--- config.mk ---
export PLATFORM = asap7
export DESIGN_NAME = acc_shadow_stack
export DESIGN_NICKNAME = d
export VERILOG_FILES = /design/src/rtl/acc_shadow_stack.sv
export SDC_FILE = /design/constraint.sdc
export NUM_CORES = 1
export LEC_CHECK = 0
export BUFFER_PORTS_ARGS = -buffer_cell BUFx4_ASAP7_75t_R
export CAP_MARGIN = 20
export CORE_UTILIZATION = 34
export CORNER = BC
export DETAILED_ROUTE_END_ITERATION = 7
export SKIP_CTS_REPAIR_TIMING = 1
export SLEW_MARGIN = 20
export SYNTH_ARGS = -nofsm -noshare
export SYNTH_HDL_FRONTEND = slang
export SYNTH_SLANG_ARGS = --single-unit
--- constraint.sdc ---
# times in ps, capacitances in fF
create_clock -name clk -period 205 [get_ports clk]
set_input_delay 41 -clock clk [delete_from_list [all_inputs] [get_ports clk]]
set_output_delay 41 -clock clk [all_outputs]
set_load 2 [all_outputs]
--- src/rtl/acc_shadow_stack.sv ---
// Accumulator register with a LIFO shadow stack for hardware save/restore of ACC
// across call and interrupt paths. All outputs are registered.
module acc_shadow_stack #(
   parameter int WIDTH = 16,
   parameter int DEPTH = 8,
   localparam int CW = $clog2(DEPTH + 1)
) (
   input  logic             clk,
   input  logic             reset,
   input  logic [WIDTH-1:0] acc_in,
   input  logic             acc_write,
   input  logic             push,
   input  logic             pop,
   input  logic             err_clear,
   output logic [WIDTH-1:0] acc_out,
   output logic [CW-1:0]    depth_count,
   output logic             empty,
   output logic             full,
   output logic             err
);

   localparam int AW = (DEPTH > 1) ? $clog2(DEPTH) : 1;

   logic [WIDTH-1:0] acc_q, acc_d;
   logic [CW-1:0]    cnt_q, cnt_d;
   logic             err_q, err_d;
   logic             empty_q, empty_d;
   logic             full_q, full_d;
   logic [WIDTH-1:0] stack_q [DEPTH];

   logic             both_s;
   logic             push_ok_s;
   logic             pop_ok_s;
   logic             illegal_s;
   logic [AW-1:0]    wr_idx_s;
   logic [AW-1:0]    rd_idx_s;

   // Next-state decode: op legality, accumulator source, depth and sticky error
   always_comb begin
      both_s    = push & pop;
      push_ok_s = push & ~pop & ~full_q;
      pop_ok_s  = pop & ~push & ~empty_q;
      illegal_s = both_s | (push & ~pop & full_q) | (pop & ~push & empty_q);
      wr_idx_s  = AW'(cnt_q);
      rd_idx_s  = AW'(cnt_q - CW'(1));
      acc_d     = acc_q;
      cnt_d     = cnt_q;
      err_d     = err_q;

      // A simultaneous push and pop freezes everything, including acc_write
      if (both_s) begin
         acc_d = acc_q;
      end else if (pop_ok_s) begin
         acc_d = stack_q[rd_idx_s];
      end else if (acc_write) begin
         acc_d = acc_in;
      end else begin
         acc_d = acc_q;
      end

      if (push_ok_s) begin
         cnt_d = cnt_q + CW'(1);
      end else if (pop_ok_s) begin
         cnt_d = cnt_q - CW'(1);
      end else begin
         cnt_d = cnt_q;
      end

      if (illegal_s) begin
         err_d = 1'b1;
      end else if (err_clear) begin
         err_d = 1'b0;
      end else begin
         err_d = err_q;
      end

      empty_d = (cnt_d == CW'(0));
      full_d  = (cnt_d == CW'(DEPTH));
   end

   // Control/status registers with synchronous reset
   always_ff @(posedge clk) begin
      if (reset) begin
         acc_q   <= {WIDTH{1'b0}};
         cnt_q   <= {CW{1'b0}};
         err_q   <= 1'b0;
         empty_q <= 1'b1;
         full_q  <= 1'b0;
      end else begin
         acc_q   <= acc_d;
         cnt_q   <= cnt_d;
         err_q   <= err_d;
         empty_q <= empty_d;
         full_q  <= full_d;
      end
   end

   // Stack storage is not reset; entries above depth_count are never observed
   always_ff @(posedge clk) begin
      if (!reset && push_ok_s) begin
         stack_q[wr_idx_s] <= acc_q;
      end
   end

   assign acc_out     = acc_q;
   assign depth_count = cnt_q;
   assign empty       = empty_q;
   assign full        = full_q;
   assign err         = err_q;

endmodule

# Word-level counts from Yosys, hierarchy flattened
# Memory sizes are Yosys's and may differ from the RTL's.
# Cells that the tools add are included.
# op_classes
add_sub_neg	2
eq_ne	1
mux	8
n_bitwise	14
n_reduce_logical	6
# ops
operator	n
16-bit two-way mux	2
4-bit two-way mux	2
1-bit AND	7
1-bit inverter	5
4-bit by 1-bit adder with 4-bit output, second input constant	1
4-bit == test, second input constant	1
4-bit zero test	1
1-bit two-way mux	4
2-bit nonzero test	2
4-bit by 1-bit subtractor with 4-bit output, second input constant	1
1-bit bitwise OR	2
2-bit AND reduction	1
1-bit logical AND	1
1-bit zero test	1
# totals
regBits	23
ram_bits	128
in_bits	22
out_inout_bits	23
elab_cells	37
mem_count	1
# memory_table
memory	depth	width	rd	rd_ports_with_merged_regs	wr	line_no	source
stack_q	8	16	1	0	1	29	logic [WIDTH-1:0] stack_q [DEPTH];

# Depth between registers and ports, before layout
# Gate-level depths: netlist of run 1.
# logic_depth
ltp_word	6
ltp_mapped	8
depth_no_buf	5

# Least setup slack after synthesis of run 1
# Ideal clock, no wire load.
# synth_path
kind	input port to flip-flop
startpoint	input port push
endpoint	memory stack_q[6][10]
arrival_ps	183.0
required_time_ps	189.9
setup_slack_ps	6.9
path_stages	8
cell_sequence	BUFx6f > INVx4 > OR3x2 > OR5x1 > BUFx6f > BUFx12f > NAND2x1 > OA21x2
# synth_via
elab_chain_len	5
# synth_rtl
item	line_no	source
from (decl)	12	input logic push,
1-bit AND (2 in a row)	41	push_ok_s = push & ~pop & ~full_q;
1-bit logical AND	100	if (!reset && push_ok_s) begin
1-bit two-way mux	100	
1-bit two-way mux (implied by the code)	101	stack_q[wr_idx_s] <= acc_q;
to (decl)	29	
# No other way between the ends.

# Worst setup path after layout of run 1
# layout_path
startpoint	register cnt_q[1], in the netlist depth_count[1]
endpoint	memory stack_q[7][9]
# layout_lines
item	line_no	source
from (decl)	25	logic [CW-1:0] cnt_q, cnt_d;
from (signal assigned)	85	cnt_q <= {CW{1'b0}};
from (signal assigned)	91	cnt_q <= cnt_d;
# Straight into the memory's write port.

==> tab_implementation.tex, run 1 <==
\begin{tabular}{lr}
\hline
Metric & Value \\
\hline
\multicolumn{2}{l}{\textbf{Die}} \\
\quad Count of pins on the block boundary & 45 \\
\quad Num rows & 64 \\
\quad Die X & 19.49 um \\
\quad Die area & 379.7 sq um \\
\quad Placeable core area & 301.4 sq um \\
\quad Die span in y & 19.49 um \\
\quad Effective utilization at floorplan & 34.50\% \\
\multicolumn{2}{l}{\textbf{Timing}} \\
\quad Total count of max-transition violations in the final report & 0 \\
\quad Slew @ Worst Pin & 58.21 ps \\
\quad Slew Limit Headroom & 81.81\% \\
\quad Share of the cycle needed by the critical path after routing & 105.4\% \\
\quad Number of endpoints with negative hold slack in the final report & 0 \\
\quad RSZ-0062 raised after global routing & yes \\
\quad Setup slack of the critical path after layout & -11.02 ps \\
\quad Final Setup Violations & 45 \\
\quad Max Clock Skew & 5.227 ps \\
\quad Sum of negative setup slack & -283.9 ps \\
\quad Maximum clock frequency & 4629 MHz \\
\quad Tmin final & 216.0 ps \\
\multicolumn{2}{l}{\textbf{Detailed routing}} \\
\quad Drt wl/cell & 2.233 um \\
\quad Detailed-route wire length & 2269 um \\
\quad Antenna viol nets, final & 0 \\
\quad Count of unresolved DRC violations after routing & 0 \\
\quad DRT Pass-1 Iters & 4 \\
\quad Number of vias per cell & 7.138 \\
\quad Number of DRC violations after detailed-routing iteration 0 & 176 \\
\quad Total vias in the final route & 7252 \\
\multicolumn{2}{l}{\textbf{Critical path}} \\
\quad Crit Path Max Fanout & 11 \\
\quad Arr. time, crit path & 269 ps \\
\quad CP endpoint kind & flip-flop \\
\quad Launching instance or port of the critical path & depth\_count[1] \\
\quad Worst setup path class & reg -> reg \\
\quad Reg-to-Reg Start & depth\_count[1] \\
\quad Critical path launch point type & flip-flop \\
\quad Required time of the critical path & 258 ps \\
\multicolumn{2}{l}{\textbf{GRT}} \\
\quad Number of global-route vias before repair & 6292 \\
\quad Remaining Overflow, GRT & 0 \\
\quad First-pass GRT wire length & 3445 um \\
\quad Total global routing track utilization & 7.210\% \\
\quad Maximum number of pins on one net before global-route repair & 39 \\
\multicolumn{2}{l}{\textbf{Power}} \\
\quad Power Internal & 3.164 mW \\
\quad Combinational Power Share & 28.0\% \\
\quad Relative contribution of sequential cells to total power & 40.6\% \\
\quad Share of total power consumed by net switching & 26.22\% \\
\quad Switching power total & 1.124 mW \\
\quad Relative contribution of the clock network to total power & 31.4\% \\
\quad Leakage & 85.49 nW \\
\quad Max VDD drop & 8331 uV \\
\quad Pwr/cell area & 34870 nW/um\^{}2 \\
\multicolumn{2}{l}{\textbf{Synth}} \\
\quad Sequential element share of the synthesized area & 42.35\% \\
\quad Dominant combinational cell family by area after synthesis & compound AO/OA/AOI/OAI gates \\
\quad Adder-cell area share of the yosys netlist & 0\% \\
\quad Synthesized cell area & 104.0 sq um \\
\quad Instance count of the mapped netlist & 793 \\
\quad Simple-gate area share of the yosys netlist & 18.58\% \\
\quad Total number of yosys warnings & 1 \\
\quad Parity-gate share of the synthesized area counting xor and xnor cells & 0.6170\% \\
\quad Post-synthesis compound-gate area fraction & 30.26\% \\
\quad Mean instance size in the synthesized netlist & 0.1311 sq um \\
\quad Flops \& latches, synth & 151 \\
\quad Number of distinct library cells after synthesis & 30 \\
\quad Synthesized netlist net count & 815 \\
\multicolumn{2}{l}{\textbf{Place}} \\
\quad Number of I/O port buffers & 44 \\
\quad Setup slack after placement & 0.1162 ps \\
\quad Last weighted congestion value of the routability-driven placer & 0.5508 \\
\quad Number of placed instances, taps included & 964 \\
\quad Instance area after placement & 113.2 sq um \\
\quad Dpl hpwl & 1546 um \\
\multicolumn{2}{l}{\textbf{Clock network}} \\
\quad Clk slew on worst S/H paths & 12 ps \\
\quad Number of buffers added by the clock tree synthesis step & 17 \\
\quad TritonCTS Sinks & 151 \\
\quad Number of H-tree levels & 4 \\
\quad Root buffer cell & BUFx4\_ASAP7\_75t\_R \\
\quad Clock insertion delay at the later pin of the skew report & 64 ps \\
\quad Clock tree from TritonCTS & done \\
\quad Buffers from clock root to sink, at most & 2 \\
\multicolumn{2}{l}{\textbf{Run}} \\
\quad Max-capacitance violation count & 0 \\
\multicolumn{2}{l}{\textbf{Finish}} \\
\quad Nets & 897 \\
\quad Most common library cell in the layout ignoring fill and taps & NAND2x1\_ASAP7\_75t\_R \\
\quad ANT cells & 0 \\
\quad Synth-to-layout area growth & 18.27\% \\
\quad Ratio of cells with drive above 1 in the final layout & 47.86\% \\
\quad Final std cells w/o fill & 1016 \\
\quad Layout fillers & 1454 \\
\quad Commonest non-fill, non-tap cells in the layout & 163 x NAND2x1\_ASAP7\_75t\_R, 148 x DFFHQNx1\_ASAP7\_75t\_R, 141 x OA21x2\_ASAP7\_75t\_R \\
\quad Design Area, Final & 123.0 sq um \\
\multicolumn{2}{l}{\textbf{Hold path}} \\
\quad Hold path start & reset \\
\quad Hold Path Class & in -> reg \\
\multicolumn{2}{l}{\textbf{Status}} \\
\quad Violations in the final reports & setup timing \\
\quad Run status & finished with violations \\
\hline
\end{tabular}
[final timing paths]
path	cells past startpoint	end	slack, ps
worst max-delay path	8	stack_q[7][9]	-11
worst max register to register	8	stack_q[7][9]	-11
worst min-delay path	3	empty	12
worst min register to register	2	stack_q[4][4]	44
[cell families (layout without fill, tap and decap cells)]
kind of cell / count (synthesis) / after routing
AO/OA/AOI/OAI: 293 / 293
AND/OR/NAND/NOR: 216 / 216
buffers and inverters: 129 / 224
XOR/XNOR: 4 / 4
flip-flops: 151 / 151
[power groups by stage]
stage / Clock, mW / Combinational (mW) / Sequential [mW]
after floorplan: 0 / 1.02 / 1.76
after global placement: 0 / 1.16 / 1.78
after detailed placement: 0 / 1.17 / 1.78
after CTS: 1.36 / 1.17 / 1.74
after global routing: 1.39 / 1.25 / 1.76
final: 1.35 / 1.20 / 1.74
[final cells by class]
class	instances	area, sq um	area share [%]
clock inverters	7	0.9040	0.7351
inverters	68	3.310	2.691
clock buffers	25	5.978	4.861
flip-flops and latches	151	44.08	35.84
well taps	128	3.732	3.035
multi-input cells	513	51.66	42.01
repair buffers	124	13.31	10.83
[flip-flops by register name (all words and copies together) (netlist names)]
| name | count |
|---|---|
| full | 1 |
| empty | 1 |
| stack_q | 128 |
| depth_count | 4 |
| acc_out | 16 |
| err | 1 |
[cell usage after synthesis]
cell type,n,area (sq um)
OR3x1_ASAP7_75t_R,3,0.2624
OA211x2_ASAP7_75t_R,49,5.715
INVx1_ASAP7_75t_R,64,2.799
BUFx2_ASAP7_75t_R,34,2.479
NOR2x1_ASAP7_75t_R,3,0.2624
OR2x2_ASAP7_75t_R,3,0.2624
OR3x2_ASAP7_75t_R,1,0.1021
AND5x2_ASAP7_75t_R,1,0.2916
AO211x2_ASAP7_75t_R,1,0.2333
AO22x1_ASAP7_75t_R,1,0.1312
AND5x1_ASAP7_75t_R,1,0.1166
OR4x1_ASAP7_75t_R,2,0.2041
AND4x1_ASAP7_75t_R,2,0.2041
AND2x4_ASAP7_75t_R,1,0.1458
BUFx12f_ASAP7_75t_R,2,0.5249
AOI21x1_ASAP7_75t_R,26,3.033
NAND2x1_ASAP7_75t_R,165,14.43
BUFx6f_ASAP7_75t_R,4,0.5832
OR5x1_ASAP7_75t_R,2,0.2333
AND2x2_ASAP7_75t_R,28,2.449
AO222x2_ASAP7_75t_R,16,2.799
XNOR2x2_ASAP7_75t_R,4,0.6415
INVx4_ASAP7_75t_R,1,0.08748
AND3x1_ASAP7_75t_R,4,0.3499
INVx2_ASAP7_75t_R,3,0.1750
OA21x2_ASAP7_75t_R,141,14.39
BUFx3_ASAP7_75t_R,20,1.750
AO21x1_ASAP7_75t_R,59,5.161
DFFHQNx1_ASAP7_75t_R,151,44.03
BUFx4f_ASAP7_75t_R,1,0.1166
[worst max-delay path, stage by stage, from the launching register on]
cell	delay, ps
DFFHQNx2_ASAP7_75t_R	45
BUFx3_ASAP7_75t_R	17
BUFx3_ASAP7_75t_R	15
OR2x2_ASAP7_75t_R	18
OR5x1_ASAP7_75t_R	38
OR2x2_ASAP7_75t_R	25
BUFx6f_ASAP7_75t_R	19
NAND2x1_ASAP7_75t_R	10
OA21x2_ASAP7_75t_R	16
[through the flow]
| step | total power, mW | hold WS [ps] | utilization, % |
|---|---|---|---|
| floorplan | 2.784 | 42.99 | - |
| global route | 4.403 | 8.524 | 40.80 |
| global placement | 2.940 | 43.79 | 37.57 |
| detailed placement | 2.944 | 43.80 | 37.57 |
| CTS | 4.274 | -2.389 | 39.85 |
| finish | 4.288 | 12.19 | 40.80 |
[layer usage]
metal  vias up  wire length, um  track usage (%)
M1        2845                -                -
M2        4051              999            17.84
M3         306             1058            13.81
M4          50              171            2.001
M5           0               40            1.450
M6           0                0                0
M7           -                0                0
No activity file was read; power rests on OpenSTA's default activity.
==> run 2, diff against run 1 <==
--- a/config.mk
+++ b/config.mk
@@ -7,6 +7,7 @@
 export LEC_CHECK = 0
 export BUFFER_PORTS_ARGS = -buffer_cell BUFx4_ASAP7_75t_R
 export CAP_MARGIN = 20
+export CORE_ASPECT_RATIO = 0.9
 export CORE_UTILIZATION = 34
 export CORNER = BC
 export DETAILED_ROUTE_END_ITERATION = 7
==> constraint.sdc (replaced) <==
# times in ps, capacitances in fF
create_clock -name clk -period 205 [get_ports clk]
set_input_delay 10.25 -clock clk [delete_from_list [all_inputs] [get_ports clk]]
set_output_delay 10.25 -clock clk [all_outputs]
set_load 2 [all_outputs]
==> run 2 against run 1 <==
  * The run now ends clean
  * Clock power about the same
  * Utilization down 0.68 points
  * Non-clock buffer count grew 1
  * Critical path type unchanged
==> tab_implementation.tex, run 2 (same netlist as run 1, synthesis figures left out) <==
\begin{tabular}{lr}
\hline
Metric & Value \\
\hline
\multicolumn{2}{l}{\textbf{Finish}} \\
\quad Most flop-heavy register & stack\_q \\
\quad Nets & 898 (+0.11\%) \\
\quad Flip-flop count of the largest register after layout & 128 (unchanged) \\
\quad Fraction of the core area covered by cells at the end of the flow & 40.12\% (-0.68 points) \\
\quad Design Area, Final & 121.3 sq um (-1.4\%) \\
\quad Most common library cell in the layout ignoring fill and taps & NAND2x1\_ASAP7\_75t\_R \\
\quad Synth-to-layout area growth & 16.67\% \\
\quad Ratio of cells with drive above 1 in the final layout & 45.78\% (-2.1 points) \\
\quad Commonest non-fill, non-tap cells in the layout & 165 x NAND2x1\_ASAP7\_75t\_R, 150 x DFFHQNx1\_ASAP7\_75t\_R, 141 x OA21x2\_ASAP7\_75t\_R \\
\quad ANT cells & 0 (unchanged) \\
\multicolumn{2}{l}{\textbf{Critical path}} \\
\quad Peak per-stage delay on the critical path & 44 ps (about the same) \\
\quad Critical path launch point type & flip-flop \\
\quad Worst Reg-to-Reg Cells & 7 (-1) \\
\quad CP endpoint kind & flip-flop \\
\quad Worst setup path class & reg -> reg \\
\quad Required time of the critical path & 263 ps (+5 ps) \\
\quad Setup slack, reg-to-reg & 3 ps (+14 ps) \\
\quad Reg-to-Reg Start & depth\_count[1] \\
\quad Crit-path cells & BUFx3 > AND2x2 > XNOR2x2 > AND4x1 > BUFx6f > AO222x2 > OA211x2 \\
\quad Worst flop-to-flop path endpoint & acc\_out[12] \\
\quad Arr. time, crit path & 261 ps (-9 ps) \\
\quad Crit path max-delay cell type & DFFHQNx2\_ASAP7\_75t\_R \\
\quad Kind of cell adding the most delay to the critical path & compound AO/OA/AOI/OAI gates \\
\quad Crit path buf inv count & 2 (-1) \\
\quad Crit Path Max Fanout & 9 (-2) \\
\multicolumn{2}{l}{\textbf{Clock network}} \\
\quad Clock tree from TritonCTS & done \\
\quad Buffers from clock root to sink, at most & 2 (unchanged) \\
\quad Clk slew on worst S/H paths & 13 ps (about the same) \\
\quad Number of H-tree levels & 4 (unchanged) \\
\quad Root buffer cell & BUFx4\_ASAP7\_75t\_R \\
\quad TritonCTS Sinks & 151 (unchanged) \\
\quad Number of buffers added by the clock tree synthesis step & 17 (unchanged) \\
\quad Clock insertion delay at the later pin of the skew report & 63 ps (about the same) \\
\multicolumn{2}{l}{\textbf{Place}} \\
\quad Setup slack after placement & 5.237 ps (+5.121 ps) \\
\quad Number of I/O port buffers & 44 (unchanged) \\
\quad Instance area after placement & 112.6 sq um (-0.57\%) \\
\quad Last weighted congestion value of the routability-driven placer & 0.5474 (-0.62\%) \\
\quad Dpl hpwl & 1515 um (-2.1\%) \\
\multicolumn{2}{l}{\textbf{Timing}} \\
\quad Number of endpoints with negative hold slack in the final report & 0 (unchanged) \\
\quad Final Setup Violations & 0 (-100\%) \\
\quad Maximum clock frequency & 4946 MHz (+6.8\%) \\
\quad Share of the cycle needed by the critical path after routing & 98.64\% (-6.7 points) \\
\quad Total count of max-transition violations in the final report & 0 (unchanged) \\
\quad Max Clock Skew & 4.137 ps (-1.090 ps) \\
\quad Tmin final & 202.2 ps (-13.82 ps) \\
\quad Slew @ Worst Pin & 53.24 ps (-4.961 ps) \\
\quad Slew Limit Headroom & 83.36\% (+1.6 points) \\
\quad Setup slack of the critical path after layout & 2.796 ps (+13.82 ps) \\
\multicolumn{2}{l}{\textbf{Run}} \\
\quad Max-capacitance violation count & 0 (unchanged) \\
\multicolumn{2}{l}{\textbf{Power}} \\
\quad Leakage & 82.69 nW (-3.3\%) \\
\quad Combinational Power Share & 27.5\% (-0.5 points) \\
\quad Relative contribution of the clock network to total power & 31.7\% (+0.3 points) \\
\quad Pwr/cell area & 35220 nW/um\^{}2 (+1.0\%) \\
\quad Share of total power consumed by net switching & 25.58\% (-0.63 points) \\
\quad Max VDD drop & 9516 uV (+14\%) \\
\quad Relative contribution of sequential cells to total power & 40.7\% (about the same) \\
\quad Power Internal & 3.179 mW (+0.49\%) \\
\quad Switching power total & 1.093 mW (-2.8\%) \\
\multicolumn{2}{l}{\textbf{Die}} \\
\quad Die span in y & 18.59 um (-4.6\%) \\
\quad Placeable core area & 302.4 sq um (+0.33\%) \\
\quad Count of pins on the block boundary & 45 (unchanged) \\
\quad Num rows & 61 (-4.7\%) \\
\quad Die area & 379.8 sq um (about the same) \\
\quad Die X & 20.43 um (+4.9\%) \\
\quad Effective utilization at floorplan & 34.38\% (-0.11 points) \\
\multicolumn{2}{l}{\textbf{Detailed routing}} \\
\quad M4 wire length & 140 um (-18\%) \\
\quad M3 routed wirelength & 1066 um (+0.76\%) \\
\quad Drt wl/cell & 2.253 um (+0.89\%) \\
\quad Number of DRC violations after detailed-routing iteration 0 & 148 (-16\%) \\
\quad Count of unresolved DRC violations after routing & 0 (unchanged) \\
\quad Total vias in the final route & 7271 (+0.26\%) \\
\quad DRT Pass-1 Iters & 4 (unchanged) \\
\quad Number of vias per cell & 7.192 (+0.76\%) \\
\quad Antenna viol nets, final & 0 (unchanged) \\
\quad Detailed-route wire length & 2278 um (+0.40\%) \\
\quad Length of routed wiring on M2 & 1019 um (+2.0\%) \\
\multicolumn{2}{l}{\textbf{GRT}} \\
\quad Total global routing track utilization & 7.445\% (+0.23 points) \\
\quad First-pass GRT wire length & 3461 um (+0.46\%) \\
\quad Remaining Overflow, GRT & 0 (unchanged) \\
\quad M2 Track Usage GR & 18.30\% (+0.46 points) \\
\quad Number of global-route vias before repair & 6234 (-0.92\%) \\
\quad M3 track utilization from global routing & 14.24\% (+0.43 points) \\
\quad Layer with the highest usage & M2 \\
\quad Grt M4 use & 2.035\% (+0.034 points) \\
\quad Maximum number of pins on one net before global-route repair & 33 (-15\%) \\
\multicolumn{2}{l}{\textbf{Status}} \\
\quad Run status & finished clean \\
\multicolumn{2}{l}{\textbf{Hold path}} \\
\quad Hold path start & acc\_in[8] \\
\quad Worst hold path stage count & 4 (+1) \\
\quad Hold Path Class & in -> reg \\
\quad Hold Path Sink & acc\_out[8] \\
\hline
\end{tabular}
run 2: cell types whose count changed in the layout (fill, tap and decap cells not counted), moves of 3 or more:
cell	previous run	this run
BUFx12_ASAP7_75t_R	1	4
BUFx2_ASAP7_75t_R	3	27
INVx2_ASAP7_75t_R	16	3
BUFx12f_ASAP7_75t_R	4	0
BUFx6f_ASAP7_75t_R	19	22
BUFx3_ASAP7_75t_R	54	32
INVx1_ASAP7_75t_R	50	64
run 2: how the worst max path moves through the flow:
stage / startpoint / slack, ps / cells past startpoint / to
2_1_floorplan: depth_count[1] / 8 / 7 / stack_q[7][10]
3_3_place_gp: depth_count[1] / 6 / 7 / acc_out[2]
3_5_place_dp: full / 5 / 6 / stack_q[6][13]
4_1_cts: depth_count[1] / -0.9 / 4 / depth_count[1]
5_1_grt: depth_count[1] / -0.7 / 7 / stack_q[4][4]
6_report: depth_count[1] / 3 / 7 / acc_out[12]
run 2: area by class of cell:
cell class                      instances  area, sq um
Clock buffer                           28        6.357
Clock inverter                          4       0.3499
Fill cell                            1462        181.1
Inverter                               68        3.062
Multi-Input combinational cell        513        51.42
Sequential cell                       151        44.05
Tap cell                              122        3.558
Timing Repair Buffer                  125        12.51
run 2: metal layers:
layer | vias to the layer above | share of wire, %
M1 | 2847 | -
M2 | 4122 | 45
M3 | 255 | 47
M4 | 47 | 6.1
M5 | 0 | 2.3
M6 | 0 | 0
M7 | - | 0
run 2: power groups by stage:
stage                     logic [mW]  registers, mW  clock network [mW]
after global routing            1.23           1.75                1.40
after floorplan                 1.02           1.76                   0
after global placement          1.16           1.78                   0
final                           1.18           1.74                1.36
after detailed placement        1.16           1.78                   0
after CTS                       1.17           1.74                1.37
run 2: worst register-to-register path: stages, from the launching register on:
cell and delay (ps):
DFFHQNx2_ASAP7_75t_R 44, BUFx3_ASAP7_75t_R 17, AND2x2_ASAP7_75t_R 17, XNOR2x2_ASAP7_75t_R 27, AND4x1_ASAP7_75t_R 19, BUFx6f_ASAP7_75t_R 17, AO222x2_ASAP7_75t_R 35, OA211x2_ASAP7_75t_R 22
run 2: metrics by stage:
step                      hold slack, ps  std cells  total power, mW  TNS [ps]
after floorplan                    20.57        793            2.784         0
after global placement             35.68        952            2.934         0
after detailed placement           36.30        952            2.938         0
after CTS                         -31.03        984            4.278   -0.9250
after global routing              0.2192       1011            4.392   -0.6789
final                              4.240       1011            4.272         0
==> run 3, diff against run 2 <==
--- a/config.mk
+++ b/config.mk
@@ -8,9 +8,11 @@
 export BUFFER_PORTS_ARGS = -buffer_cell BUFx4_ASAP7_75t_R
 export CAP_MARGIN = 20
 export CORE_ASPECT_RATIO = 0.9
+export CORE_MARGIN = 1
 export CORE_UTILIZATION = 34
 export CORNER = BC
 export DETAILED_ROUTE_END_ITERATION = 7
+export SETUP_SLACK_MARGIN = 40.0
 export SKIP_CTS_REPAIR_TIMING = 1
 export SLEW_MARGIN = 20
 export SYNTH_ARGS = -nofsm -noshare
==> run 3 against run 2 <==
  * The flow now finishes with violations (setup timing)
  * Non-clock buffer count increased by 66
  * Clock power decreased by 7%
  * Largest cell class unchanged
  * Design area increased by 11%
  * Setup slack got worse by 3.5 ps
  * Largest power group unchanged
  * Global-route usage decreased by 0.14 points
  * Highest routed layer unchanged
==> tab_implementation.tex, run 3 (same netlist as run 1, synthesis figures left out) <==
\begin{tabular}{lr}
\hline
Metric & Value \\
\hline
\multicolumn{2}{l}{\textbf{Status}} \\
\quad Run status & finished with violations \\
\quad Violations in the final reports & setup timing \\
\multicolumn{2}{l}{\textbf{GRT}} \\
\quad First-pass GRT wire length & 3393 um (-2.0\%) \\
\quad Total global routing track utilization & 7.308\% (-0.14 points) \\
\quad Remaining Overflow, GRT & 0 (unchanged) \\
\quad Maximum number of pins on one net before global-route repair & 54 (+64\%) \\
\quad Number of global-route vias before repair & 6111 (-2.0\%) \\
\multicolumn{2}{l}{\textbf{Timing}} \\
\quad Total count of max-transition violations in the final report & 0 (unchanged) \\
\quad RSZ-0062 raised after global routing & yes \\
\quad Max Clock Skew & 5.044 ps (+0.9068 ps) \\
\quad Share of the cycle needed by the critical path after routing & 100.3\% (+1.7 points) \\
\quad Setup slack of the critical path after layout & -0.6699 ps (-3.466 ps) \\
\quad Final Setup Violations & 2 (+2) \\
\quad Number of endpoints with negative hold slack in the final report & 0 (unchanged) \\
\quad Slew @ Worst Pin & 78.70 ps (+25.46 ps) \\
\quad Final hold slack & 2.630 ps (-1.610 ps) \\
\quad Slew Limit Headroom & 75.41\% (-8.0 points) \\
\quad Maximum clock frequency & 4862 MHz (-1.7\%) \\
\quad Tmin final & 205.7 ps (+3.466 ps) \\
\multicolumn{2}{l}{\textbf{Place}} \\
\quad Dpl hpwl & 1517 um (+0.18\%) \\
\quad Last weighted congestion value of the routability-driven placer & 0.5466 (-0.15\%) \\
\quad Setup slack after placement & 2.627 ps (-2.610 ps) \\
\quad Number of placed instances, taps included & 944 (-0.84\%) \\
\quad Number of I/O port buffers & 44 (unchanged) \\
\multicolumn{2}{l}{\textbf{Clock network}} \\
\quad Number of buffers added by the clock tree synthesis step & 17 (unchanged) \\
\quad Root buffer cell & BUFx4\_ASAP7\_75t\_R \\
\quad Number of H-tree levels & 4 (unchanged) \\
\quad Buffers from clock root to sink, at most & 2 (unchanged) \\
\quad TritonCTS Sinks & 151 (unchanged) \\
\quad Clock insertion delay at the later pin of the skew report & 65 ps (+2 ps) \\
\quad Clock tree from TritonCTS & done \\
\quad Clk slew on worst S/H paths & 15 ps (+3 ps) \\
\multicolumn{2}{l}{\textbf{Finish}} \\
\quad ANT cells & 0 (unchanged) \\
\quad Commonest non-fill, non-tap cells in the layout & 148 x DFFHQNx1\_ASAP7\_75t\_R, 141 x OA21x2\_ASAP7\_75t\_R, 124 x NAND2x1\_ASAP7\_75t\_R \\
\quad Ratio of cells with drive above 1 in the final layout & 56.77\% (+11 points) \\
\quad Nets & 969 (+7.9\%) \\
\quad Final std cells w/o fill & 1082 (+7.0\%) \\
\quad Flip-flop count of the largest register after layout & 128 (unchanged) \\
\quad Most flop-heavy register & stack\_q \\
\quad Synth-to-layout area growth & 29.13\% \\
\quad Layout fillers & 1427 (-2.4\%) \\
\quad Most common library cell in the layout ignoring fill and taps & DFFHQNx1\_ASAP7\_75t\_R \\
\quad Fraction of the core area covered by cells at the end of the flow & 44.40\% (+4.3 points) \\
\multicolumn{2}{l}{\textbf{Critical path}} \\
\quad Worst setup path class & reg -> reg \\
\quad Crit path buf inv count & 1 (-1) \\
\quad Arr. time, crit path & 267 ps (+6 ps) \\
\quad Crit-path cells & BUFx24 > OA211x2 > AO21x1 > AO222x2 > OA211x2 \\
\quad CP endpoint kind & flip-flop \\
\quad Peak per-stage delay on the critical path & 52 ps (+9 ps) \\
\quad Kind of cell adding the most delay to the critical path & compound AO/OA/AOI/OAI gates \\
\quad Critical path launch point type & flip-flop \\
\quad Crit path max-delay cell type & DFFHQNx2\_ASAP7\_75t\_R \\
\quad Crit Path Max Fanout & 53 (+44) \\
\quad Critical path's most frequent cell & OA211x2\_ASAP7\_75t\_R \\
\quad Required time of the critical path & 266 ps (+3 ps) \\
\multicolumn{2}{l}{\textbf{Detailed routing}} \\
\quad Detailed-route wire length & 2529 um (+11\%) \\
\quad Number of DRC violations after detailed-routing iteration 0 & 148 (unchanged) \\
\quad DRT Pass-1 Iters & 4 (unchanged) \\
\quad Length of routed wiring on M2 & 1068 um (+4.8\%) \\
\quad M4 wire length & 208 um (+49\%) \\
\quad Count of unresolved DRC violations after routing & 0 (unchanged) \\
\quad Antenna viol nets, final & 0 (unchanged) \\
\quad Drt wl/cell & 2.337 um (+3.7\%) \\
\quad M3 routed wirelength & 1207 um (+13\%) \\
\quad Number of vias per cell & 7.091 (-1.4\%) \\
\quad Total vias in the final route & 7672 (+5.5\%) \\
\multicolumn{2}{l}{\textbf{Die}} \\
\quad Die X & 20.43 um (unchanged) \\
\quad Die area & 379.8 sq um (unchanged) \\
\quad Num rows & 61 (unchanged) \\
\quad Effective utilization at floorplan & 34.38\% (unchanged) \\
\quad Count of pins on the block boundary & 45 (unchanged) \\
\quad Die span in y & 18.59 um (unchanged) \\
\quad Placeable core area & 302.4 sq um (unchanged) \\
\multicolumn{2}{l}{\textbf{Run}} \\
\quad Max-capacitance violation count & 0 (unchanged) \\
\multicolumn{2}{l}{\textbf{Power}} \\
\quad Pwr/cell area & 32310 nW/um\^{}2 (-8.3\%) \\
\quad Max VDD drop & 7895 uV (-17\%) \\
\quad Leakage & 98.48 nW (+19\%) \\
\multicolumn{2}{l}{\textbf{Hold path}} \\
\quad Hold Path Class & in -> reg \\
\hline
\end{tabular}
==> run 3: worst min-delay path: stages <==
cell and delay, ps:
BUFx2_ASAP7_75t_R 10, BUFx4_ASAP7_75t_R 17, AO222x2_ASAP7_75t_R 20, OA211x2_ASAP7_75t_R 21
==> run 3: metrics by stage <==
step	setup TNS, ps	power [mW]	area (sq um)
floorplan	0	2.807	107.4
global placement	0	2.947	113.2
detailed placement	0	2.949	113.2
CTS	-2.074	4.188	120.6
global route	-19.84	4.448	134.3
finish	-1.131	4.337	134.3
==> run 3: worst paths after layout <==
path,startpoint,endpoint,cells after the start,slack (ps)
setup / recovery,depth_count[1],acc_out[8],5,-0.7
hold reg to reg,stack_q[4][1],stack_q[4][1],2,44
hold / removal,acc_in[2],acc_out[2],4,3
setup reg to reg,depth_count[1],acc_out[8],5,-0.7
==> run 3: report_power, final <==
group | leakage (nW) | internal (mW) | switching [mW]
logic | 70.5 | 0.812 | 0.504
clock network | 5.78 | 0.716 | 0.549
registers | 22.2 | 1.57 | 0.183
total | 98.5 | 3.10 | 1.24
==> run 3: layout make-up <==
class	count	area, sq um	share of cell area [%]
multi-input combinational	518	54.98	40.95
inverter	68	3.441	2.563
sequential	151	44.08	32.83
timing repair buffer	191	20.79	15.49
tap	122	3.558	2.650
clock inverter	11	2.654	1.977
clock buffer	21	4.753	3.540
==> run 3: per-layer routing <==
layer / up-vias / GRT usage (%) / part of all wire (%)
M3: 376 / 13.71 / 48
M2: 4257 / 18.35 / 42
M1: 2997 / - / -
M7: - / 0 / 0
M6: 0 / 0 / 0
M4: 42 / 2.139 / 8.2
M5: 0 / 1.597 / 1.7
